[src/rtl/vp_pkg.sv]
// Shared constants for the 3x3 convolution stage: kernel-select encoding,
// coefficient width, per-kernel right shifts and the accumulator width rule.
package vp_pkg;

    localparam logic [1:0] KSEL_IDENTITY = 2'd0;
    localparam logic [1:0] KSEL_GAUSS    = 2'd1;
    localparam logic [1:0] KSEL_SHARPEN  = 2'd2;
    localparam logic [1:0] KSEL_LAPLACE  = 2'd3;

    localparam int unsigned COEF_W  = 5;
    localparam int unsigned SHIFT_W = 3;

    localparam logic [SHIFT_W-1:0] SHIFT_IDENTITY = 3'd0;
    localparam logic [SHIFT_W-1:0] SHIFT_GAUSS    = 3'd4;
    localparam logic [SHIFT_W-1:0] SHIFT_SHARPEN  = 3'd0;
    localparam logic [SHIFT_W-1:0] SHIFT_LAPLACE  = 3'd0;

    typedef logic signed [COEF_W-1:0] coef_t;

    // Nine products of DW+6 bits never overflow a DW+10 bit signed sum.
    function automatic int unsigned sum_width(input int unsigned dw);
        return dw + 10;
    endfunction

endpackage

[src/rtl/vp_conv3x3_if.sv]
// Window-in / pixel-out bundle of the 3x3 convolution stage.
// master drives the windows, slave is the convolution stage.
interface vp_conv3x3_if #(
    parameter int unsigned DW = 8
);
    logic [9*DW-1:0] i_pixel_data;
    logic            i_pixel_valid;
    logic [1:0]      i_kernel_sel;
    logic [DW-1:0]   o_pixel;
    logic            o_pixel_valid;
    logic            o_eol;

    modport master (
        output i_pixel_data, i_pixel_valid, i_kernel_sel,
        input  o_pixel, o_pixel_valid, o_eol
    );

    modport slave (
        input  i_pixel_data, i_pixel_valid, i_kernel_sel,
        output o_pixel, o_pixel_valid, o_eol
    );
endinterface

[src/rtl/vp_conv_coef_rom.sv]
// Combinational kernel table: maps a kernel select to its nine signed
// coefficients (k = 3*row + col) and the right shift applied to the sum.
module vp_conv_coef_rom
    import vp_pkg::*;
(
    input  logic [1:0]         ksel,
    output coef_t              coef [9],
    output logic [SHIFT_W-1:0] shift
);

    logic [9*COEF_W-1:0] flat;

    function automatic logic [9*COEF_W-1:0] pack9(
        input int c0, input int c1, input int c2,
        input int c3, input int c4, input int c5,
        input int c6, input int c7, input int c8
    );
        return {COEF_W'(c8), COEF_W'(c7), COEF_W'(c6),
                COEF_W'(c5), COEF_W'(c4), COEF_W'(c3),
                COEF_W'(c2), COEF_W'(c1), COEF_W'(c0)};
    endfunction

    always_comb begin
        flat  = '0;
        shift = SHIFT_IDENTITY;
        unique case (ksel)
            KSEL_IDENTITY: begin
                flat  = pack9(0, 0, 0, 0, 1, 0, 0, 0, 0);
                shift = SHIFT_IDENTITY;
            end
            KSEL_GAUSS: begin
                flat  = pack9(1, 2, 1, 2, 4, 2, 1, 2, 1);
                shift = SHIFT_GAUSS;
            end
            KSEL_SHARPEN: begin
                flat  = pack9(0, -1, 0, -1, 5, -1, 0, -1, 0);
                shift = SHIFT_SHARPEN;
            end
            KSEL_LAPLACE: begin
                flat  = pack9(-1, -1, -1, -1, 8, -1, -1, -1, -1);
                shift = SHIFT_LAPLACE;
            end
            default: begin
                flat  = '0;
                shift = SHIFT_IDENTITY;
            end
        endcase
    end

    always_comb begin
        for (int k = 0; k < 9; k++) begin
            coef[k] = coef_t'(flat[k*COEF_W +: COEF_W]);
        end
    end

endmodule

[src/rtl/vp_conv3x3.sv]
// Three-stage pipelined 3x3 convolution with per-row kernel selection,
// normalising shift and clip to DW bits. Define VP_CONV_ABS_EN to output
// the magnitude of negative results instead of clipping them to zero.
module vp_conv3x3
    import vp_pkg::*;
#(
    parameter int unsigned DW = 8,
    parameter int unsigned RL = 640
) (
    input logic         i_clk,
    input logic         i_rstn,
    vp_conv3x3_if.slave bus
);

    localparam int unsigned CW = (RL > 1) ? $clog2(RL) : 1;
    localparam int unsigned PW = DW + 6;
    localparam int unsigned SW = sum_width(DW);
    localparam logic [CW-1:0] COL_LAST = CW'(RL - 1);
    localparam logic signed [SW-1:0] PIX_MAX = SW'((2 ** DW) - 1);

    // Row position and kernel latch
    logic [CW-1:0] col_q;
    logic [1:0]    ksel_q;
    logic [1:0]    ksel_eff;
    logic          row_start;

    assign row_start = bus.i_pixel_valid && (col_q == '0);
    // A request at col 0 takes effect on that same window.
    assign ksel_eff  = row_start ? bus.i_kernel_sel : ksel_q;

    always_ff @(posedge i_clk) begin
        if (!i_rstn) begin
            col_q  <= '0;
            ksel_q <= KSEL_IDENTITY;
        end else if (bus.i_pixel_valid) begin
            col_q  <= (col_q == COL_LAST) ? '0 : col_q + CW'(1);
            ksel_q <= ksel_eff;
        end
    end

    // S1: products
    coef_t              coef [9];
    logic [SHIFT_W-1:0] shift;

    vp_conv_coef_rom u_coef_rom (
        .ksel  (ksel_eff),
        .coef  (coef),
        .shift (shift)
    );

    logic signed [PW-1:0] prod [9];

    always_comb begin
        for (int k = 0; k < 9; k++) begin
            prod[k] = $signed(PW'({1'b0, bus.i_pixel_data[k*DW +: DW]})) * PW'(coef[k]);
        end
    end

    logic                 s1_valid_q;
    logic                 s1_eol_q;
    logic [SHIFT_W-1:0]   s1_shift_q;
    logic signed [PW-1:0] s1_prod_q [9];

    logic                 s2_valid_q;
    logic                 s2_eol_q;
    logic [SHIFT_W-1:0]   s2_shift_q;
    logic signed [SW-1:0] s2_row_q [3];

    // Only the valid bits need reset; data stages load on valid only.
    always_ff @(posedge i_clk) begin
        if (!i_rstn) begin
            s1_valid_q <= 1'b0;
            s2_valid_q <= 1'b0;
        end else begin
            s1_valid_q <= bus.i_pixel_valid;
            s2_valid_q <= s1_valid_q;
        end
    end

    always_ff @(posedge i_clk) begin
        if (bus.i_pixel_valid) begin
            s1_eol_q   <= (col_q == COL_LAST);
            s1_shift_q <= shift;
            for (int k = 0; k < 9; k++) begin
                s1_prod_q[k] <= prod[k];
            end
        end
        if (s1_valid_q) begin
            s2_eol_q   <= s1_eol_q;
            s2_shift_q <= s1_shift_q;
            for (int r = 0; r < 3; r++) begin
                s2_row_q[r] <= SW'(s1_prod_q[3*r]) + SW'(s1_prod_q[3*r+1])
                             + SW'(s1_prod_q[3*r+2]);
            end
        end
    end

    // S3: final sum, normalise, clip
    logic signed [SW-1:0] total;
    logic signed [SW-1:0] shifted;
    logic signed [SW-1:0] mag;
    logic [DW-1:0]        pix_d;

    always_comb begin
        total   = s2_row_q[0] + s2_row_q[1] + s2_row_q[2];
        shifted = total >>> s2_shift_q;
`ifdef VP_CONV_ABS_EN
        mag     = (shifted < 0) ? -shifted : shifted;
`else
        mag     = (shifted < 0) ? '0 : shifted;
`endif
        if (mag > PIX_MAX) begin
            pix_d = '1;
        end else begin
            pix_d = mag[DW-1:0];
        end
    end

    always_ff @(posedge i_clk) begin
        if (!i_rstn) begin
            bus.o_pixel       <= '0;
            bus.o_pixel_valid <= 1'b0;
            bus.o_eol         <= 1'b0;
        end else begin
            bus.o_pixel_valid <= s2_valid_q;
            bus.o_eol         <= s2_valid_q & s2_eol_q;
            if (s2_valid_q) begin
                bus.o_pixel <= pix_d;
            end
        end
    end

endmodule

[src/flat_wrapper.sv]
// flat-port wrapper written by rule: the top's interface ports become plain ports
module vp_conv3x3_flat import vp_pkg::*;
#(
    parameter int unsigned DW = 8,
    parameter int unsigned RL = 640
)
  (i_clk, i_rstn, bus_i_pixel_data, bus_i_pixel_valid, bus_i_kernel_sel, bus_o_pixel, bus_o_pixel_valid, bus_o_eol);
  vp_conv3x3_if #(.DW(DW)) bus_i ();
  input logic i_clk;
  input logic i_rstn;
  input wire logic [$bits(bus_i.i_pixel_data)-1:0] bus_i_pixel_data;
  input wire logic [$bits(bus_i.i_pixel_valid)-1:0] bus_i_pixel_valid;
  input wire logic [$bits(bus_i.i_kernel_sel)-1:0] bus_i_kernel_sel;
  output wire logic [$bits(bus_i.o_pixel)-1:0] bus_o_pixel;
  output wire logic [$bits(bus_i.o_pixel_valid)-1:0] bus_o_pixel_valid;
  output wire logic [$bits(bus_i.o_eol)-1:0] bus_o_eol;
  assign bus_i.i_pixel_data = bus_i_pixel_data;
  assign bus_i.i_pixel_valid = bus_i_pixel_valid;
  assign bus_i.i_kernel_sel = bus_i_kernel_sel;
  assign bus_o_pixel = bus_i.o_pixel;
  assign bus_o_pixel_valid = bus_i.o_pixel_valid;
  assign bus_o_eol = bus_i.o_eol;
  vp_conv3x3 #(.DW(DW), .RL(RL)) u_core (.i_clk(i_clk), .i_rstn(i_rstn), .bus(bus_i));
endmodule
[config.mk]
export PLATFORM = ihp-sg13g2
export DESIGN_NAME = vp_conv3x3_flat
export DESIGN_NICKNAME = d
export VERILOG_FILES = /design/src/rtl/vp_pkg.sv /design/src/rtl/vp_conv3x3_if.sv /design/src/rtl/vp_conv_coef_rom.sv /design/src/rtl/vp_conv3x3.sv /design/src/flat_wrapper.sv
export SDC_FILE = /design/constraint.sdc
export NUM_CORES = 1
export LEC_CHECK = 0
export CORE_MARGIN = 18
export CORE_UTILIZATION = 50
export CTS_BUF_LIST = sg13g2_buf_16
export CTS_CLUSTER_SIZE = 7
export DETAILED_ROUTE_END_ITERATION = 10
export DONT_BUFFER_PORTS = 1
export GPL_TIMING_DRIVEN = 0
export PLACE_DENSITY_LB_ADDON = 0.15
export SYNTH_ARGS = -nofsm -noshare
export SYNTH_HDL_FRONTEND = slang
export SYNTH_SLANG_ARGS = --single-unit
[constraint.sdc]
create_clock -name i_clk -period 2.83 [get_ports i_clk]
set_clock_uncertainty 0.15 [all_clocks]
set_input_delay 0.4245 -clock i_clk [delete_from_list [all_inputs] [get_ports i_clk]]
set_output_delay 0.4245 -clock i_clk [all_outputs]
set_load 0.03 [all_outputs]
# Word level (Yosys, flattened, before mapping)
# Memory sizes are Yosys's and may differ from the RTL's.
# Index checks and enable logic that the tools add are counted.
op_classes:
  eq_ne: 4
  addsub: 9
  shifts: 1
  mul: 9
  bitwise_logic: 1
  mux: 10
  n_reduce_logical: 4
  order_cmp: 2
ops:
  columns: ["cell", "count"]
  rows:
  - ["$pmux W45 S4", 1]
  - ["$mul A9 B5 Y14", 9]
  - ["$add A15 B14 Y16", 3]
  - ["$add A14 B14 Y15", 3]
  - ["$add A18 B18 Y18", 2]
  - ["$gt A18 B9 Y1 const B", 1]
  - ["$lt A18 B1 Y1 const B", 1]
  - ["$mux W18", 1]
  - ["$sshr A18 B3 Y18", 1]
  - ["$add A10 B1 Y10 const B", 1]
  - ["$eq A10 B10 Y1 const B", 1]
  - ["$logic_not A10 Y1", 1]
  - ["$mux W10", 1]
  - ["$mux W8", 1]
  - ["$pmux W3 S2", 1]
  - ["$eq A2 B2 Y1 const B", 2]
  - ["$mux W1", 4]
  - ["$reduce_or A3 Y1", 1]
  - ["$eq A2 B1 Y1 const B", 1]
  - ["$logic_not A2 Y1", 1]
  - ["$mux W2", 1]
  - ["$and A1 B1 Y1", 1]
  - ["$logic_and A1 B1 Y1", 1]
word_totals:
  n_memories: 2
  regBits: 32
  in_bits: 77
  out_inout_bits: 10
  mem_bits_rw: 180
  wordCells: 53
memory_table:
  columns: ["memory", "words", "word_bits", "read_ports", "rd_clocked_by_memory_dff", "wr", "line", "source"]
  rows:
  - ["u_core.s1_prod_q", 9, 14, 9, 0, 9, "vp_conv3x3.sv:62", "logic signed [PW-1:0] s1_prod_q [9];"]
  - ["u_core.s2_row_q", 3, 18, 3, 0, 3, "vp_conv3x3.sv:67", "logic signed [SW-1:0] s2_row_q [3];"]

# Depth between registers and ports, before layout
logic_depth:
  depth_word: 7
  mapped_depth: 20
  mapped_depth_nobuf: 13

# Cells and area by module
# A second synthesis with hierarchy kept.
hier_totals:
  hier_cells: 4370
  hier_area_um2: 50222.6
modules_own_cells:
  columns: ["module", "cells_per_inst", "area_per_inst_um2", "instances"]
  rows:
  - ["vp_conv3x3", 4321, 49856.0, 1]
  - ["vp_conv_coef_rom", 49, 366.5, 1]

# Worst setup path before layout
# OpenSTA, ideal clock, no wires.
synth_timing:
  kind: "input port to flip-flop"
  startpoint: "in bus_i_pixel_valid"
  endpoint: "mem u_core.s1_prod_q[0][78] (netlist bit)"
  path_slack_ns: 0.090
  t_required_ns: 2.558
  stages: 18
  arrival_ns: 2.468
  path_cell_list: "buf_2 -> nor2b_1 -> nand4_1 -> buf_4 -> mux2_1 -> buf_8 -> mux2_1 -> a21o_1 -> buf_4 -> xnor2_1 -> a221oi_1 -> buf_2 -> a21o_1 -> nand4_1 -> o21ai_1 -> o21ai_1 -> xnor2_1 -> mux2_1"
synth_lines:
  columns: ["item", "line", "source"]
  rows:
  - ["from (decl)", "flat_wrapper.sv:12", "input wire logic [$bits(bus_i.i_pixel_valid)-1:0] bus_i_pixel_valid;"]
  - ["to (decl)", "vp_conv3x3.sv:62", null]

==> summary.txt <==
Global route
  – Vias in the first global route: just over 20000
  – Largest net degree at the start of global routing: 17
  – First-pass GRT wire length: approximately 140 mm
  – Metal2 Resource Use GR: 0.320
  – GRT overflow: 0
  – Metal3 usage: 0.196
  – GRT Max-Usage Layer: Metal2
  – GRT Metal4 Usage: 0.0163
  – Initial antenna violation count: 0
  – Tot GR Track Use: 0.129

Synthesis
  – Netlist cell types: 34
  – Area leader, netlist: dfrbpq_1
  – Top_reg_cell synth: dfrbpq_1
  – Syn Std Cell Area: 34500 um^2
  – Top post-synthesis cells by area: dfrbpq_1, xnor2_1, o21ai_1
  – Seq/Total Area, Yosys: 0.231
  – Synthesis-stage register bit count: around 160
  – Yosys warns: 3
  – Count leader, synth: nor2_1
  – Syn_area_per_cell: about 12 um^2
  – Share of the synthesized area in the top cell type: 0.231
  – Post-Synthesis Cells: around 2900
  – Post-synth top cells: nor2_1, buf_1, o21ai_1, xnor2_1, nand2_1

Floorplanning
  – Die X: between 200 and 300 um
  – Core area: ~68000 um^2
  – Die Area: 89300 um^2
  – Number of cell rows: roughly 70
  – IO Pins: 87
  – Tap Cells: 0
  – Initial core utilization: 0.505
  – Die Y: approximately 300 um

Outcome
  – Status: finished with violations
  – Failing checks: fanout limit, setup timing

Place
  – Gpl congestion: approximately 0.53
  – Dpl cell area: ~37000 um^2
  – DP Wirelength: a little under 70 mm
  – Port Buffers: 0
  – Post-Place Worst Slack: -3060 ps

Detailed routing
  – Routed vias: 21600
  – DRT Metal2 WL: 43.3 mm
  – Initial DRC Count: 1842
  – Final ANT Viol Nets: 0
  – Drt total wl: roughly 90 mm
  – Routed Metal3 length: ~38 mm
  – First-pass DRT Iterations: 5
  – Vias per Instance: ~6.3
  – DR WL/cell: ~26 um
  – Drt drc: 0
  – Metal4 Wirelength: roughly 9.3 mm

Clocking
  – H-Tree Depth: 5
  – CTS Buf Count: 49
  – CTS Hold Bufs: 0
  – Clock root buffer: buf_16
  – Reg clk slew, reported paths: about 20 ps
  – Clock sink count: about 160
  – TritonCTS clock tree: done
  – Clock Latency Late Sink: 290 ps
  – Clock Path Buffers: 3

STA
  – Final Setup Violations: 10
  – Upper clock frequency limit: about 0.35 GHz
  – Final hold violation count: 0
  – Pin slew with the least headroom to its limit: between 400 and 500 ps
  – Max-fanout violation count: 1
  – Final TNS setup: -304 ps
  – Slew Limit Fails: 0
  – Unrepaired setup endpoints after global routing: true
  – Fin crit period: 2880 ps
  – Worst slew margin: 0.820
  – PnR worst setup slack: -52.5 ps
  – Fin crit share: 1.02

Worst setup path
  – CP Class: in2reg
  – Critical path fanouts, max: 7
  – Startpoint Class: input port
  – Reg2Reg Depth: 19
  – Critical Path RT: between 2000 and 3000 ps
  – Critical Path End Type: register
  – CP arrival: just under 3000 ps

Finish
  – Layout Nets: ~3500
  – Fin util: 0.622
  – Post-layout instance area: 42500 um^2
  – Synth-to-Final Area Change: 23.1%
  – Share of cells above drive strength 1: 0.0909
  – # diodes: 0

Power and ir drop
  – PwrDens: roughly 340 nW/um^2
  – Peak VDD IR: roughly 8.0 mV
  – Leakage: roughly 1900 nW

Worst hold path
  – Hold path depth: 1
  – Hold Path Class: reg2reg

Flow run
  – Max Cap Violations: 0
-- cell families after synthesis --
family | Yosys count | share of synthesized area
AO/OA/AOI/OAI | 759 | 0.223
XOR/XNOR | 330 | 0.139
buffers and inverters | 496 | 0.104
flip-flops | 163 | 0.231
multiplexers | 66 | 0.0347
other | 1 | 0.000210
AND/OR/NAND/NOR | 1090 | 0.268
-- layout by cell type, fill, tap and decap left out, types with 40 or more instances in the layout --
cell type / count
buf_1: 524
nor2_1: 312
o21ai_1: 298
xnor2_1: 257
nand2_1: 242
a21oi_1: 212
tiehi: 163
dfrbpq_1: 158
inv_1: 127
nand3_1: 97
buf_16: 84
nor3_1: 80
a22oi_1: 76
xor2_1: 73
a221oi_1: 67
buf_2: 65
a21o_1: 64
mux2_1: 60
nand2b_1: 59
and2_1: 58
or2_1: 53
a21oi_2: 40
-- final timing paths --
kind                     start                 endpoint  slack (ps)
min            u_core.s2_eol_q         u_core.bus.o_eol         130
max reg2reg    u_core.col_q[0]  u_core.s1_prod_q[0][78]         -50
max          bus_i_pixel_valid  u_core.s1_prod_q[0][78]         -50
min reg2reg    u_core.s2_eol_q         u_core.bus.o_eol         130
-- area by class of cell --
| cell class | instances | area (um^2) |
|---|---|---|
| timing repair buffer | 326 | 3630 |
| tie | 163 | 1180 |
| fill | 3715 | 25800 |
| inverter | 124 | 675 |
| buffer | 349 | 3430 |
| clock inverter | 3 | 16.3 |
| sequential | 163 | 7990 |
| clock buffer | 49 | 2220 |
| multi-input combinational | 2245 | 23400 |
-- power breakdown --
| part | internal (mW) | switching, mW | total [mW] |
|---|---|---|---|
| Combinational | 3.19 | 3.94 | 7.13 |
| Sequential | 3.81 | 0.182 | 3.99 |
| Clock | 2.51 | 0.916 | 3.43 |
-- layer usage --
| metal | vias up | part of all wire |
|---|---|---|
| Metal1 | 10800 | - |
| Metal2 | 9673 | 0.48 |
| Metal3 | 1174 | 0.42 |
| Metal4 | 38 | 0.10 |
| Metal5 | - | 0.0021 |
-- flip-flops by register name (all words and copies together) (netlist names) --
name and count:
u_core.s2_row_q 48, u_core.bus.o_pixel_valid 1, u_core.bus.o_eol 1, u_core.s2_valid_q 1, u_core.s1_eol_q 1, u_core.s2_shift_q 1
u_core.s1_valid_q 1, u_core.bus.o_pixel 8, u_core.col_q 10, u_core.s1_prod_q 87, u_core.s2_eol_q 1, u_core.ksel_q 2
u_core.s1_shift_q 1
-- critical path, stage by stage --
cell and delay (ps):
buf_2 70, nor2b_1 110, nand4_1 210, buf_4 150, mux2_2 170, buf_8 100, buf_16 80, buf_16 70
buf_1 70, o21ai_1 70, a221oi_1 150, o21ai_1 140, buf_1 110, or3_1 150, a21o_1 120, xnor2_1 120
xnor2_1 140, o21ai_1 140, xnor2_1 170, mux2_1 130
-- through the flow --
stage               cells  hold slack (ps)  total power [mW]
floorplan            3067              104              8.93
global placement     3067              134              10.0
detailed placement   3210              138              10.3
CTS                  3369              144              14.4
global route         3422              149              15.4
finish               3422              133              14.5
-- what timing repair did --
action | in CTS | in global routing
pin swaps | 86 | 134
gates resized for setup | 244 | 83
endpoints found under the setup margin | 97 | 73
setup buffers | 122 | 73
(Power assumes the default switching activity.)
